$ cat src/rtl/cpu_pkg.sv
// Shared CPU definitions: opcodes, PC command encodings, fetch FSM states,
// width defaults and the instruction decode helper used by the fetch sequencer.
package cpu_pkg;

  localparam int AW_DEF      = 12;
  localparam int DW_DEF      = 16;
  localparam int PC_LAT_DEF  = 2;
  localparam int TIMEOUT_DEF = 15;

  localparam logic [3:0] OP_JMP = 4'h8;
  localparam logic [3:0] OP_JZ  = 4'h9;
  localparam logic [3:0] OP_HLT = 4'hF;

  // {loadPC, incPC}
  localparam logic [1:0] PC_CLR  = 2'b00;
  localparam logic [1:0] PC_LOAD = 2'b10;
  localparam logic [1:0] PC_INC  = 2'b01;
  localparam logic [1:0] PC_HOLD = 2'b11;

  typedef enum logic [2:0] {
    ST_INIT   = 3'd0,
    ST_SETTLE = 3'd1,
    ST_FETCH  = 3'd2,
    ST_DECODE = 3'd3,
    ST_ISSUE  = 3'd4,
    ST_UPDATE = 3'd5,
    ST_HALT   = 3'd6
  } state_e;

  typedef struct packed {
    state_e     nxt;
    logic [1:0] cmd;
    logic       load;
  } dec_t;

  // Control-flow ops resolve here; everything else is handed to execute.
  function automatic dec_t decode_op(input logic [3:0] opcode, input logic zero);
    dec_t d;
    d.nxt  = ST_ISSUE;
    d.cmd  = PC_HOLD;
    d.load = 1'b0;
    case (opcode)
      OP_JMP: begin
        d.nxt  = ST_UPDATE;
        d.cmd  = PC_LOAD;
        d.load = 1'b1;
      end
      OP_JZ: begin
        d.nxt  = ST_UPDATE;
        d.cmd  = zero ? PC_LOAD : PC_INC;
        d.load = zero;
      end
      OP_HLT: d.nxt = ST_HALT;
      default: d.nxt = ST_ISSUE;
    endcase
    return d;
  endfunction

endpackage

$ cat src/rtl/fetch_sequencer.sv
// Instruction fetch/sequencing FSM driving the PC control pins.
// Optional fetch timeout enabled by defining FETCH_SEQ_TIMEOUT_EN.
module fetch_sequencer
  import cpu_pkg::*;
#(
  parameter int AW     = AW_DEF,
  parameter int DW     = DW_DEF,
  parameter int PC_LAT = PC_LAT_DEF
`ifdef FETCH_SEQ_TIMEOUT_EN
  , parameter int TIMEOUT = TIMEOUT_DEF
`endif
) (
  input  logic          clk,
  input  logic          rst_n,
  input  logic [AW-1:0] pc_addr,
  output logic          loadPC,
  output logic          incPC,
  output logic [AW-1:0] address,
  output logic          mem_req,
  output logic [AW-1:0] mem_addr,
  input  logic [DW-1:0] mem_rdata,
  input  logic          mem_ack,
  input  logic          zero_flag,
  output logic [DW-1:0] ir,
  output logic          ir_valid,
  input  logic          ir_ready,
  output logic          halted,
  output logic          fetch_err
);

  localparam int SCW = (PC_LAT > 1) ? $clog2(PC_LAT) : 1;
  localparam logic [SCW-1:0] SETTLE_LAST = SCW'(PC_LAT - 1);

  state_e        r_state;
  logic [1:0]    r_pc_cmd;
  logic [AW-1:0] r_address;
  logic          r_mem_req;
  logic [AW-1:0] r_mem_addr;
  logic [DW-1:0] r_ir;
  logic          r_ir_valid;
  logic          r_halted;
  logic [SCW-1:0] r_settle_cnt;
  dec_t          w_dec;

`ifdef FETCH_SEQ_TIMEOUT_EN
  localparam logic [7:0] TIMEOUT_LAST = 8'(TIMEOUT - 1);
  logic [7:0] r_wait_cnt;
  logic       r_fetch_err;
  assign fetch_err = r_fetch_err;
`else
  assign fetch_err = 1'b0;
`endif

  assign w_dec = decode_op(r_ir[DW-1 -: 4], zero_flag);

  // Outputs are registered one cycle ahead of the state that owns them,
  // so the CLR/LOAD/INC command is visible while in UPDATE.
  always_ff @(posedge clk or negedge rst_n) begin
    if (!rst_n) begin
      r_state      <= ST_INIT;
      r_pc_cmd     <= PC_HOLD;
      r_address    <= '0;
      r_mem_req    <= 1'b0;
      r_mem_addr   <= '0;
      r_ir         <= '0;
      r_ir_valid   <= 1'b0;
      r_halted     <= 1'b0;
      r_settle_cnt <= '0;
`ifdef FETCH_SEQ_TIMEOUT_EN
      r_wait_cnt   <= 8'd0;
      r_fetch_err  <= 1'b0;
`endif
    end else begin
      case (r_state)
        ST_INIT: begin
          r_pc_cmd <= PC_CLR;
          r_state  <= ST_UPDATE;
        end
        ST_UPDATE: begin
          r_pc_cmd     <= PC_HOLD;
          r_settle_cnt <= '0;
          r_state      <= ST_SETTLE;
        end
        ST_SETTLE: begin
          // pc_addr is only trustworthy once the PC pipeline has drained.
          if (r_settle_cnt == SETTLE_LAST) begin
            r_state    <= ST_FETCH;
            r_mem_req  <= 1'b1;
            r_mem_addr <= pc_addr;
`ifdef FETCH_SEQ_TIMEOUT_EN
            r_wait_cnt <= 8'd0;
`endif
          end else begin
            r_settle_cnt <= r_settle_cnt + SCW'(1);
          end
        end
        ST_FETCH: begin
          if (mem_ack) begin
            r_ir      <= mem_rdata;
            r_mem_req <= 1'b0;
            r_state   <= ST_DECODE;
          end
`ifdef FETCH_SEQ_TIMEOUT_EN
          else if (r_wait_cnt == TIMEOUT_LAST) begin
            r_fetch_err <= 1'b1;
            r_mem_req   <= 1'b0;
            r_halted    <= 1'b1;
            r_state     <= ST_HALT;
          end else begin
            r_wait_cnt <= r_wait_cnt + 8'd1;
          end
`endif
        end
        ST_DECODE: begin
          r_pc_cmd <= w_dec.cmd;
          if (w_dec.load) begin
            r_address <= r_ir[AW-1:0];
          end
          r_ir_valid <= (w_dec.nxt == ST_ISSUE);
          r_halted   <= (w_dec.nxt == ST_HALT);
          r_state    <= w_dec.nxt;
        end
        ST_ISSUE: begin
          if (r_ir_valid && ir_ready) begin
            r_ir_valid <= 1'b0;
            r_pc_cmd   <= PC_INC;
            r_state    <= ST_UPDATE;
          end
        end
        ST_HALT: begin
          r_pc_cmd  <= PC_HOLD;
          r_mem_req <= 1'b0;
          r_halted  <= 1'b1;
        end
        default: begin
          r_pc_cmd <= PC_HOLD;
          r_state  <= ST_INIT;
        end
      endcase
    end
  end

  assign loadPC   = r_pc_cmd[1];
  assign incPC    = r_pc_cmd[0];
  assign address  = r_address;
  assign mem_req  = r_mem_req;
  assign mem_addr = r_mem_addr;
  assign ir       = r_ir;
  assign ir_valid = r_ir_valid;
  assign halted   = r_halted;

endmodule

$ cat config.mk
export PLATFORM = asap7
export DESIGN_NAME = fetch_sequencer
export DESIGN_NICKNAME = d
export VERILOG_FILES = /design/src/rtl/cpu_pkg.sv /design/src/rtl/fetch_sequencer.sv
export SDC_FILE = /design/constraint.sdc
export NUM_CORES = 1
export LEC_CHECK = 0
export ABC_CLOCK_PERIOD_IN_PS = 248
export BUFFER_PORTS_ARGS = -buffer_cell BUFx2_ASAP7_75t_R
export CAP_MARGIN = 10
export CORE_MARGIN = 1
export CORE_UTILIZATION = 54
export CORNER = BC
export CTS_BUF_LIST = BUFx2_ASAP7_75t_R BUFx4_ASAP7_75t_R BUFx8_ASAP7_75t_R
export DETAILED_ROUTE_END_ITERATION = 8
export GPL_TIMING_DRIVEN = 1
export PLACE_DENSITY = 0.83
export SYNTH_ARGS = -nofsm -noshare
export SYNTH_HDL_FRONTEND = slang
export SYNTH_SLANG_ARGS = --single-unit
$ cat constraint.sdc
# times in ps, capacitances in fF
create_clock -name clk -period 248 [get_ports clk]
set_clock_uncertainty 20 [all_clocks]
set_input_delay 12.4 -clock clk [delete_from_list [all_inputs] [get_ports clk]]
set_output_delay 12.4 -clock clk [all_outputs]
set_load 1 [all_outputs]
==> results of run 1 <==
## routing by layer
metal | vias to the layer above | share of wire, %
M2 | 1621 | 30
M4 | 50 | 13
M1 | 1193 | -
M6 | 0 | 0
M5 | 0 | 4.7
M7 | - | 0
M3 | 288 | 53
## metrics by stage
stage          worst slack (ps)  hold WS (ps)  total power (µW)
4_1_cts                    23.3         -4.30              1720
5_1_grt                    16.8          1.12              1800
2_1_floorplan              62.6         -33.4              1250
3_3_place_gp               44.4          7.13              1450
3_5_place_dp               40.5          7.23              1460
6_report                   19.4          1.82              1750
## critical path, delay by kind of cell (launching register included)
kind	cells	cell delay [ps]
buffers and inverters	3	71
DFF	1	63
AOI/OAI and AO/OA	1	18
and+or+nand+nor	2	42
## cells in the final DEF, fill, tap and decap left out, types with 2 or more instances in the layout
cell / n
AND2x2_ASAP7_75t_R: 2
AND3x1_ASAP7_75t_R: 2
AND4x1_ASAP7_75t_R: 2
AND4x2_ASAP7_75t_R: 2
AO21x1_ASAP7_75t_R: 34
AO32x1_ASAP7_75t_R: 2
AOI21x1_ASAP7_75t_R: 2
BUFx2_ASAP7_75t_R: 205
BUFx3_ASAP7_75t_R: 5
DFFASRHQNx1_ASAP7_75t_R: 49
INVx1_ASAP7_75t_R: 47
INVx2_ASAP7_75t_R: 4
NAND2x1_ASAP7_75t_R: 20
NOR2x1_ASAP7_75t_R: 17
OA21x2_ASAP7_75t_R: 26
OAI21x1_ASAP7_75t_R: 2
OR2x2_ASAP7_75t_R: 3
OR4x1_ASAP7_75t_R: 3
TIEHIx1_ASAP7_75t_R: 49
## registers in the layout, summed over array words and instances, names as in the netlist
register	count
address	12
halted	1
ir	16
ir_valid	1
mem_addr	12
mem_req	1
r_pc_cmd	2
r_settle_cnt	1
r_state	3
## layout make-up
class	count	area, µm²
clock buffers	5	0.365
inverters	50	2.23
repair buffers	206	15.2
multi-input cells	125	12.1
well taps	58	1.69
clock inverters	2	0.131
flip-flops and latches	49	18.6
fillers	246	9.75
tie cells	50	2.19
## report_power, final
part	total (µW)	switching (µW)	internal (µW)	leakage (µW)
Sequential	645	122	523	0.00573
Clock	124	92.8	31.4	0.000299
Combinational	980	426	554	0.0184
Total	1750	640	1110	0.0245
## worst paths after layout
check	to	slack (ps)
max	mem_addr[7]	19
min	r_pc_cmd[1]	2
max reg2reg	mem_addr[7]	19
min reg2reg	halted	22
max in group asynchronous	address[0]	151
min in group clk	r_state[0]	2
## cell families (layout without fill, tap and decap cells)
family	after synthesis	after routing	share of synthesized area, %
other cells	2	50	0.253
flops	49	49	53.8
simple gates	54	54	14.4
buf+inv	63	263	11.1
xor+xnor	1	1	0.464
compound gates	70	70	20.1
==> impl_metrics.xml, run 1 <==
<?xml version="1.0" encoding="UTF-8"?>
<metrics>
  <group name="clocking">
    <metric name="cts.path.max_buffers" unit="">2</metric>
    <metric name="tritoncts_clock_tree" unit="">built</metric>
    <metric name="clk_pin_slew_worst_paths" unit="ps">32</metric>
    <metric name="clock_sinks" unit="">49</metric>
    <metric name="cts_setup_buffers" unit="">0</metric>
    <metric name="cts_bufs_inserted" unit="">5</metric>
    <metric name="cts_root_buf" unit="">BUFx2_ASAP7_75t_R</metric>
    <metric name="cts_max_level" unit="">2</metric>
    <metric name="cts_hold_buffers" unit="">101</metric>
    <metric name="clk-insertion-delay-late" unit="ps">41</metric>
    <metric name="cts.repair.resized" unit="">0</metric>
  </group>
  <group name="timing">
    <metric name="hold_viol_final" unit="">0</metric>
    <metric name="min_period_over_period" unit="%">92.2</metric>
    <metric name="fmax" unit="GHz">4.38</metric>
    <metric name="maxSlewViolCount" unit="">0</metric>
    <metric name="min_period" unit="ps">229</metric>
    <metric name="final_total_negative_setup_slack" unit="ps">0</metric>
    <metric name="slew-limit-headroom" unit="%">62.3</metric>
    <metric name="grt_setup_unrepaired" unit="">false</metric>
    <metric name="setup_viol" unit="">0</metric>
    <metric name="worst_margin_slew" unit="ps">121</metric>
  </group>
  <group name="critical_path">
    <metric name="crit-reg2reg-launch" unit="">r_state[0]</metric>
    <metric name="first_element_of_the_critical_path" unit="">r_state[0]</metric>
    <metric name="critical_path_required" unit="ps">257</metric>
    <metric name="cp-start-kind" unit="">flop</metric>
    <metric name="worst_setup_path_end_kind" unit="">flop</metric>
    <metric name="crit_chain" unit="">BUFx3 -&gt; OR4x1 -&gt; BUFx3 -&gt; NAND2x1 -&gt; OA21x2 -&gt; BUFx2</metric>
    <metric name="cp_slowest_stage_delay" unit="ps">63</metric>
    <metric name="cp.arrival" unit="ps">238</metric>
    <metric name="criticalPathCategory" unit="">flop to flop</metric>
    <metric name="worstPathMaxFanout" unit="">24</metric>
    <metric name="slowest_stage" unit="">DFFASRHQNx1_ASAP7_75t_R</metric>
    <metric name="r2r_cells" unit="">6</metric>
    <metric name="cpMostUsedCell" unit="">BUFx3_ASAP7_75t_R</metric>
  </group>
  <group name="finish">
    <metric name="finalInstanceArea" unit="µm²">52.4</metric>
    <metric name="final_core_utilization" unit="%">84.3</metric>
    <metric name="areaGrowthSynthToFinish" unit="%">51.7</metric>
    <metric name="ant_diodes" unit="">0</metric>
    <metric name="layout-drive-gt1-share" unit="%">52.0</metric>
    <metric name="stdcell_count" unit="">545</metric>
    <metric name="nNetsFinal" unit="">520</metric>
  </group>
  <group name="drt">
    <metric name="drt_pass1_iterations" unit="">4</metric>
    <metric name="m3_wirelength" unit="µm">469</metric>
    <metric name="m4RoutedLength" unit="µm">112</metric>
    <metric name="route.detailed.vias_per_inst" unit="">5.78</metric>
    <metric name="wl_m2" unit="µm">268</metric>
    <metric name="initialDrtViolationCount" unit="">47</metric>
    <metric name="wire_per_inst" unit="µm">1.64</metric>
    <metric name="drt_drc_violations_left" unit="">0</metric>
    <metric name="totalWireLength" unit="µm">893</metric>
    <metric name="postRouteAntennaNets" unit="">0</metric>
    <metric name="routed-via-count" unit="">3152</metric>
  </group>
  <group name="global_route">
    <metric name="grt_most_used_layer" unit="">M3</metric>
    <metric name="grt_first_pass_wirelength" unit="µm">1300</metric>
    <metric name="groute.layer.m3.usage" unit="%">22.9</metric>
    <metric name="first_global_vias" unit="">2919</metric>
    <metric name="maximum_number_of_pins_on_one_net_before_global_route_repair" unit="">37</metric>
    <metric name="grtUsagem2" unit="%">20.0</metric>
    <metric name="grt.m4_usage" unit="%">2.96</metric>
    <metric name="grt_remaining_overflow" unit="">0</metric>
    <metric name="gr-usage-all-layers" unit="%">10.2</metric>
  </group>
  <group name="power_and_ir_drop">
    <metric name="ir_drop" unit="V">0.00742</metric>
    <metric name="power.static_leakage" unit="µW">0.0245</metric>
    <metric name="powerDensity" unit="nW/µm²">33400</metric>
  </group>
  <group name="placed_design">
    <metric name="dpl-instance-area" unit="µm²">42.9</metric>
    <metric name="final_wtd_congestion" unit="">0.517</metric>
    <metric name="placed_cells" unit="">415</metric>
    <metric name="dp_hpwl" unit="µm">526</metric>
    <metric name="portBuffers" unit="">77</metric>
  </group>
  <group name="yosys">
    <metric name="ys_top_cells_by_area" unit="">DFFASRHQNx1_ASAP7_75t_R 54%, AO21x1_ASAP7_75t_R 8.6%, OA21x2_ASAP7_75t_R 7.7%</metric>
    <metric name="yosys_most_used_dff" unit="">DFFASRHQNx1_ASAP7_75t_R</metric>
    <metric name="synth.yosys.seq_area_share" unit="%">53.8</metric>
    <metric name="syn_inst" unit="">239</metric>
    <metric name="synth_top_cell_by_area" unit="">DFFASRHQNx1_ASAP7_75t_R</metric>
    <metric name="postSynthAreaPerCell" unit="µm²">0.145</metric>
    <metric name="netlist-cell-type-count" unit="">31</metric>
    <metric name="postSynth.asyncResetShare" unit="%">100</metric>
    <metric name="synth.most_common_cell" unit="">DFFASRHQNx1_ASAP7_75t_R</metric>
    <metric name="syn_area" unit="µm²">34.5</metric>
    <metric name="synth-seq-cells" unit="">49</metric>
    <metric name="synth.top_cells.by_count" unit="">49 x DFFASRHQNx1_ASAP7_75t_R, 47 x INVx1_ASAP7_75t_R, 34 x AO21x1_ASAP7_75t_R, 26 x OA21x2_ASAP7_75t_R, 20 x NAND2x1_ASAP7_75t_R</metric>
    <metric name="synth_warnings" unit="">1</metric>
    <metric name="synthDominantCellAreaShare" unit="%">53.8</metric>
  </group>
  <group name="die">
    <metric name="design.core.area" unit="µm²">62.2</metric>
    <metric name="fp-row-count" unit="">29</metric>
    <metric name="die_height" unit="µm">10.0</metric>
    <metric name="floorplan_die_area" unit="µm²">99.9</metric>
    <metric name="floorplan.initialDensity" unit="%">55.6</metric>
    <metric name="die-width" unit="µm">10.0</metric>
    <metric name="boundaryPins" unit="">79</metric>
  </group>
  <group name="outcome">
    <metric name="outcome" unit="">finished, final reports clean</metric>
  </group>
  <group name="flow_run">
    <metric name="timing.max_cap.violations" unit="">0</metric>
  </group>
  <group name="worst_hold_path">
    <metric name="hold_path.class" unit="">input pin to asynchronous set/reset pin</metric>
  </group>
</metrics>
No activity file was read; power rests on OpenSTA's default activity.
==> run 2: changes to the inputs <==
ABC_CLOCK_PERIOD_IN_PS = 205   (was 248)
CORE_UTILIZATION = 49   (was 54)
PLACE_DENSITY = 0.8   (was 0.83)
clock period = 205 ps   (was 248 ps; I/O delays follow)
==> impl_metrics.xml, run 2 (synthesized netlist as in run 1, its figures left out) <==
<?xml version="1.0" encoding="UTF-8"?>
<metrics>
  <group name="drt">
    <metric name="wire_per_inst" unit="µm">1.57</metric>
    <metric name="routed-via-count" unit="">3109</metric>
    <metric name="m4RoutedLength" unit="µm">90</metric>
    <metric name="drt_pass1_iterations" unit="">2</metric>
    <metric name="initialDrtViolationCount" unit="">102</metric>
    <metric name="drt_drc_violations_left" unit="">0</metric>
    <metric name="postRouteAntennaNets" unit="">0</metric>
    <metric name="totalWireLength" unit="µm">868</metric>
    <metric name="wl_m2" unit="µm">272</metric>
    <metric name="route.detailed.vias_per_inst" unit="">5.63</metric>
    <metric name="m3_wirelength" unit="µm">462</metric>
  </group>
  <group name="global_route">
    <metric name="maximum_number_of_pins_on_one_net_before_global_route_repair" unit="">33</metric>
    <metric name="first_global_vias" unit="">2929</metric>
    <metric name="grt_remaining_overflow" unit="">0</metric>
    <metric name="grt_first_pass_wirelength" unit="µm">1350</metric>
    <metric name="gr-usage-all-layers" unit="%">9.54</metric>
  </group>
  <group name="clocking">
    <metric name="cts_bufs_inserted" unit="">5</metric>
    <metric name="clock_sinks" unit="">49</metric>
    <metric name="tritoncts_clock_tree" unit="">built</metric>
    <metric name="cts.path.max_buffers" unit="">2</metric>
    <metric name="cts_root_buf" unit="">BUFx2_ASAP7_75t_R</metric>
    <metric name="clk-insertion-delay-late" unit="ps">41</metric>
    <metric name="cts_max_level" unit="">2</metric>
    <metric name="cts.repair.resized" unit="">0</metric>
    <metric name="clk_pin_slew_worst_paths" unit="ps">30</metric>
  </group>
  <group name="critical_path">
    <metric name="critical_path_buf_inv_count" unit="">3</metric>
    <metric name="worstPathMaxFanout" unit="">32</metric>
    <metric name="slowest_stage" unit="">DFFASRHQNx1_ASAP7_75t_R</metric>
    <metric name="r2r-end" unit="">ir[13]</metric>
    <metric name="cp_slowest_stage_delay" unit="ps">61</metric>
    <metric name="regToRegSetupSlack" unit="ps">0.5</metric>
    <metric name="crit-reg2reg-launch" unit="">r_state[0]</metric>
    <metric name="worst_setup_path_end_kind" unit="">flop</metric>
    <metric name="crit_chain" unit="">BUFx3 -&gt; AND4x2 -&gt; BUFx6f -&gt; AO21x1 -&gt; BUFx2</metric>
    <metric name="cp.arrival" unit="ps">216</metric>
    <metric name="criticalPathCategory" unit="">flop to flop</metric>
    <metric name="r2r_cells" unit="">5</metric>
    <metric name="cp-start-kind" unit="">flop</metric>
    <metric name="critical_path_required" unit="ps">217</metric>
    <metric name="crit_family" unit="">flip-flops</metric>
  </group>
  <group name="placed_design">
    <metric name="portBuffers" unit="">77</metric>
    <metric name="placed_cells" unit="">422</metric>
    <metric name="dp_hpwl" unit="µm">524</metric>
    <metric name="final_wtd_congestion" unit="">0.506</metric>
    <metric name="dpl-instance-area" unit="µm²">43.6</metric>
  </group>
  <group name="finish">
    <metric name="mostFrequentLayoutCells" unit="">205 x BUFx2_ASAP7_75t_R, 49 x DFFASRHQNx1_ASAP7_75t_R, 49 x TIEHIx1_ASAP7_75t_R</metric>
    <metric name="multi_input_combinational_cell_area" unit="µm²">12.1</metric>
    <metric name="layout-drive-gt1-share" unit="%">52.4</metric>
    <metric name="stdcell_count" unit="">552</metric>
    <metric name="final_common_cell" unit="">BUFx2_ASAP7_75t_R</metric>
    <metric name="ant_diodes" unit="">0</metric>
    <metric name="finalInstanceArea" unit="µm²">53.0</metric>
    <metric name="fill_cells" unit="">299</metric>
    <metric name="areaGrowthSynthToFinish" unit="%">53.5</metric>
    <metric name="largest_reg_flops" unit="">16</metric>
    <metric name="storage_element_area" unit="µm²">18.6</metric>
    <metric name="nNetsFinal" unit="">526</metric>
  </group>
  <group name="die">
    <metric name="floorplan_die_area" unit="µm²">108</metric>
    <metric name="die-width" unit="µm">10.4</metric>
    <metric name="design.core.area" unit="µm²">67.4</metric>
    <metric name="floorplan.initialDensity" unit="%">51.3</metric>
    <metric name="fp-row-count" unit="">30</metric>
    <metric name="die_height" unit="µm">10.4</metric>
    <metric name="boundaryPins" unit="">79</metric>
  </group>
  <group name="timing">
    <metric name="holdWs" unit="ps">-0.410</metric>
    <metric name="maxSlewViolCount" unit="">0</metric>
    <metric name="setup_viol" unit="">0</metric>
    <metric name="hold_viol_final" unit="">2</metric>
    <metric name="min_period_over_period" unit="%">99.8</metric>
    <metric name="min_period" unit="ps">205</metric>
    <metric name="worst_margin_slew" unit="ps">73.8</metric>
    <metric name="fmax" unit="GHz">4.89</metric>
    <metric name="slew-limit-headroom" unit="%">76.9</metric>
  </group>
  <group name="power_and_ir_drop">
    <metric name="power.static_leakage" unit="µW">0.0251</metric>
    <metric name="ir_drop" unit="V">0.00948</metric>
    <metric name="powerDensity" unit="nW/µm²">39300</metric>
  </group>
  <group name="outcome">
    <metric name="failed_checks" unit="">negative hold slack</metric>
    <metric name="outcome" unit="">finished, violations left</metric>
  </group>
  <group name="flow_run">
    <metric name="timing.max_cap.violations" unit="">0</metric>
  </group>
  <group name="worst_hold_path">
    <metric name="hold_path.class" unit="">input pin to asynchronous set/reset pin</metric>
  </group>
</metrics>
[run 2: worst max path at each step]
stage | depth (start not counted) | endpoint | startpoint | slack (ps)
finish | 5 | ir[13] | r_state[0] | 0.5
global route | 5 | ir[1] | r_state[0] | -0.1
CTS | 6 | mem_addr[6] | r_state[1] | 4
detailed placement | 4 | r_pc_cmd[0] | r_state[0] | 16
global placement | 4 | r_pc_cmd[0] | r_state[0] | 21
floorplan | 6 | mem_addr[10] | r_state[0] | 20
[run 2: layout make-up]
cell class | instances | share of cell area, %
clock inverter | 1 | 0.110
sequential | 49 | 35.0
multi-input combinational | 125 | 22.7
tie | 50 | 4.12
tap | 60 | 3.30
clock buffer | 5 | 0.687
inverter | 50 | 4.21
timing repair buffer | 212 | 29.8
[run 2: stage by stage]
| stage | total power (µW) | setup slack [ps] | util (%) | setup TNS [ps] |
|---|---|---|---|---|
| 2_1_floorplan | 1520 | 19.6 | - | 0 |
| 3_3_place_gp | 1790 | 20.6 | 64.7 | 0 |
| 3_5_place_dp | 1800 | 16.2 | 64.7 | 0 |
| 4_1_cts | 2050 | 4.00 | 76.3 | 0 |
| 5_1_grt | 2160 | -0.110 | 78.7 | -0.110 |
| 6_report | 2090 | 0.474 | 78.7 | 0 |
[run 2: what timing repair did]
item,4_1_cts,5_1_grt
endpoints found under the setup margin,0,9
hold endpoints to repair,82,19
setup buffers,0,1
hold buffers,102,21
[run 2: worst reg2reg max path, delay by kind of cell, from the launching register on]
kind / cells / stage delay, ps
and+or+nand+nor: 1 / 26
DFF: 1 / 61
AOI/OAI and AO/OA: 1 / 33
buffers and inverters: 3 / 56
[run 2: power by group]
part	leakage [µW]	internal [µW]	switching, µW
clock	0.000250	35.1	107
combinational	0.0191	661	514
sequential	0.00573	633	135
[run 2: metal layers]
layer  up-vias  global-route usage [%]  share of wire, %
M7           -                       0                 0
M6           0                       0                 0
M5           0                    3.11               4.8
M4          45                    2.85                10
M3         246                    21.1                53
M2        1614                    19.2                31
M1        1204                       -                 -
==> run 3: changes to the inputs <==
MAX_ROUTING_LAYER = M5   (was unset)
==> impl_metrics.xml, run 3 (synthesized netlist as in run 1, its figures left out) <==
<?xml version="1.0" encoding="UTF-8"?>
<metrics>
  <group name="drt">
    <metric name="initialDrtViolationCount" unit="">67</metric>
    <metric name="postRouteAntennaNets" unit="">0</metric>
    <metric name="drt_pass1_iterations" unit="">4</metric>
    <metric name="routed-via-count" unit="">3147</metric>
    <metric name="totalWireLength" unit="µm">893</metric>
    <metric name="route.detailed.vias_per_inst" unit="">5.65</metric>
    <metric name="drt_drc_violations_left" unit="">0</metric>
    <metric name="wire_per_inst" unit="µm">1.60</metric>
  </group>
  <group name="timing">
    <metric name="holdWs" unit="ps">0.426</metric>
    <metric name="slew-limit-headroom" unit="%">80.9</metric>
    <metric name="hold_viol_final" unit="">0</metric>
    <metric name="setup_viol" unit="">0</metric>
    <metric name="worst_margin_slew" unit="ps">61.2</metric>
    <metric name="maxSlewViolCount" unit="">0</metric>
    <metric name="setup_ws" unit="ps">1.31</metric>
    <metric name="fmax" unit="GHz">4.91</metric>
    <metric name="min_period" unit="ps">204</metric>
    <metric name="min_period_over_period" unit="%">99.4</metric>
  </group>
  <group name="power_and_ir_drop">
    <metric name="power.static_leakage" unit="µW">0.0254</metric>
    <metric name="power_switching" unit="µW">781</metric>
    <metric name="power.share.combinational" unit="%">55.7</metric>
    <metric name="power_report.internal_total" unit="µW">1340</metric>
    <metric name="netSwitchingFraction" unit="%">36.8</metric>
    <metric name="powerDensity" unit="nW/µm²">39700</metric>
    <metric name="p_clk_share" unit="%">8.0</metric>
    <metric name="power.share.sequential" unit="%">36.3</metric>
    <metric name="ir_drop" unit="V">0.00984</metric>
  </group>
  <group name="global_route">
    <metric name="grt_remaining_overflow" unit="">0</metric>
    <metric name="gr-usage-all-layers" unit="%">12.4</metric>
    <metric name="grt_first_pass_wirelength" unit="µm">1360</metric>
    <metric name="maximum_number_of_pins_on_one_net_before_global_route_repair" unit="">33</metric>
    <metric name="first_global_vias" unit="">2970</metric>
  </group>
  <group name="placed_design">
    <metric name="portBuffers" unit="">77</metric>
    <metric name="dpl-instance-area" unit="µm²">43.6</metric>
    <metric name="dp_hpwl" unit="µm">515</metric>
    <metric name="final_wtd_congestion" unit="">0.551</metric>
    <metric name="pre_cts_slack" unit="ps">17.6</metric>
  </group>
  <group name="finish">
    <metric name="ant_diodes" unit="">0</metric>
    <metric name="nNetsFinal" unit="">529</metric>
    <metric name="mostFrequentLayoutCells" unit="">208 x BUFx2_ASAP7_75t_R, 49 x DFFASRHQNx1_ASAP7_75t_R, 49 x TIEHIx1_ASAP7_75t_R</metric>
    <metric name="largest_reg_flops" unit="">16</metric>
    <metric name="areaGrowthSynthToFinish" unit="%">54.7</metric>
    <metric name="layout-drive-gt1-share" unit="%">52.9</metric>
    <metric name="final_common_cell" unit="">BUFx2_ASAP7_75t_R</metric>
    <metric name="finalInstanceArea" unit="µm²">53.4</metric>
  </group>
  <group name="worst_hold_path">
    <metric name="hold_path.class" unit="">input pin to flop</metric>
  </group>
  <group name="clocking">
    <metric name="clock_sinks" unit="">49</metric>
    <metric name="clk-insertion-delay-late" unit="ps">43</metric>
    <metric name="cts_max_level" unit="">2</metric>
    <metric name="clk_pin_slew_worst_paths" unit="ps">34</metric>
    <metric name="cts.path.max_buffers" unit="">2</metric>
    <metric name="tritoncts_clock_tree" unit="">built</metric>
    <metric name="cts_root_buf" unit="">BUFx2_ASAP7_75t_R</metric>
    <metric name="cts_bufs_inserted" unit="">5</metric>
  </group>
  <group name="outcome">
    <metric name="outcome" unit="">finished, final reports clean</metric>
  </group>
  <group name="die">
    <metric name="die-width" unit="µm">10.4</metric>
    <metric name="boundaryPins" unit="">79</metric>
    <metric name="floorplan.initialDensity" unit="%">51.3</metric>
    <metric name="design.core.area" unit="µm²">67.4</metric>
    <metric name="floorplan_die_area" unit="µm²">108</metric>
    <metric name="die_height" unit="µm">10.4</metric>
    <metric name="fp-row-count" unit="">30</metric>
  </group>
  <group name="critical_path">
    <metric name="worstPathMaxFanout" unit="">32</metric>
    <metric name="criticalPathCategory" unit="">flop to flop</metric>
    <metric name="cp-start-kind" unit="">flop</metric>
    <metric name="critical_path_required" unit="ps">216</metric>
    <metric name="cp.arrival" unit="ps">214</metric>
    <metric name="worst_setup_path_end_kind" unit="">flop</metric>
  </group>
  <group name="flow_run">
    <metric name="timing.max_cap.violations" unit="">0</metric>
  </group>
</metrics>
==> run 3: area by class of cell <==
| type | count | area, µm² |
|---|---|---|
| clock inverters | 3 | 0.248 |
| multi-input cells | 125 | 12.1 |
| inverters | 50 | 2.23 |
| repair buffers | 215 | 16.0 |
| fillers | 283 | 13.9 |
| tie cells | 50 | 2.19 |
| clock buffers | 5 | 0.365 |
| flip-flops and latches | 49 | 18.6 |
| well taps | 60 | 1.75 |
==> run 3: layer usage <==
layer | track usage (%) | wire (µm) | share of wire, % | vias to the layer above
M7 | - | 0 | 0 | -
M6 | - | 0 | 0 | 0
M5 | 2.61 | 30 | 3.4 | 0
M4 | 2.77 | 85 | 9.5 | 45
M3 | 21.4 | 494 | 55 | 227
M2 | 19.1 | 281 | 31 | 1663
M1 | - | - | - | 1212
==> run 3: timing repair <==
item | 4_1_cts | 5_1_grt
setup endpoints to repair | 0 | 11
gates resized for setup | 0 | 0
hold buffers | 101 | 24
setup buffers | 0 | 1
hold endpoints to repair | 90 | 20
==> run 3: per-stage QoR <==
step / TNS, ps / std cells / total power, µW / util (%)
final: 0 / 557 / 2120 / 79.3
after global routing: -2.58 / 557 / 2190 / 79.3
after CTS: 0 / 531 / 2080 / 76.5
after detailed placement: 0 / 422 / 1800 / 64.7
after global placement: 0 / 422 / 1780 / 64.7
after floorplan: 0 / 287 / 1520 / -
==> run 3: power groups by stage <==
stage / clock, µW / combinational, µW / sequential [µW]
floorplan: 0 / 752 / 764
global placement: 0 / 1010 / 774
detailed placement: 0 / 1020 / 776
CTS: 168 / 1140 / 765
global route: 176 / 1240 / 779
finish: 169 / 1180 / 770
==> run 3: final timing paths <==
path / slack (ps) / cells after the start / to / start
setup / recovery: 1 / 5 / ir[0] / r_state[0]
hold / removal: 0.4 / 5 / r_state[0] / ir_ready
setup reg to reg: 1 / 5 / ir[0] / r_state[0]
hold reg to reg: 21 / 1 / halted / halted
max in group asynchronous: 110 / 7 / address[0] / rst_n
min in group asynchronous: 9 / 6 / mem_addr[6] / rst_n
==> run 3: worst max-delay path, stage by stage (launching register included) <==
cell and delay [ps]:
DFFASRHQNx1_ASAP7_75t_R 61, BUFx3_ASAP7_75t_R 22, AND4x2_ASAP7_75t_R 26, BUFx6f_ASAP7_75t_R 23, AO21x1_ASAP7_75t_R 19, BUFx2_ASAP7_75t_R 13
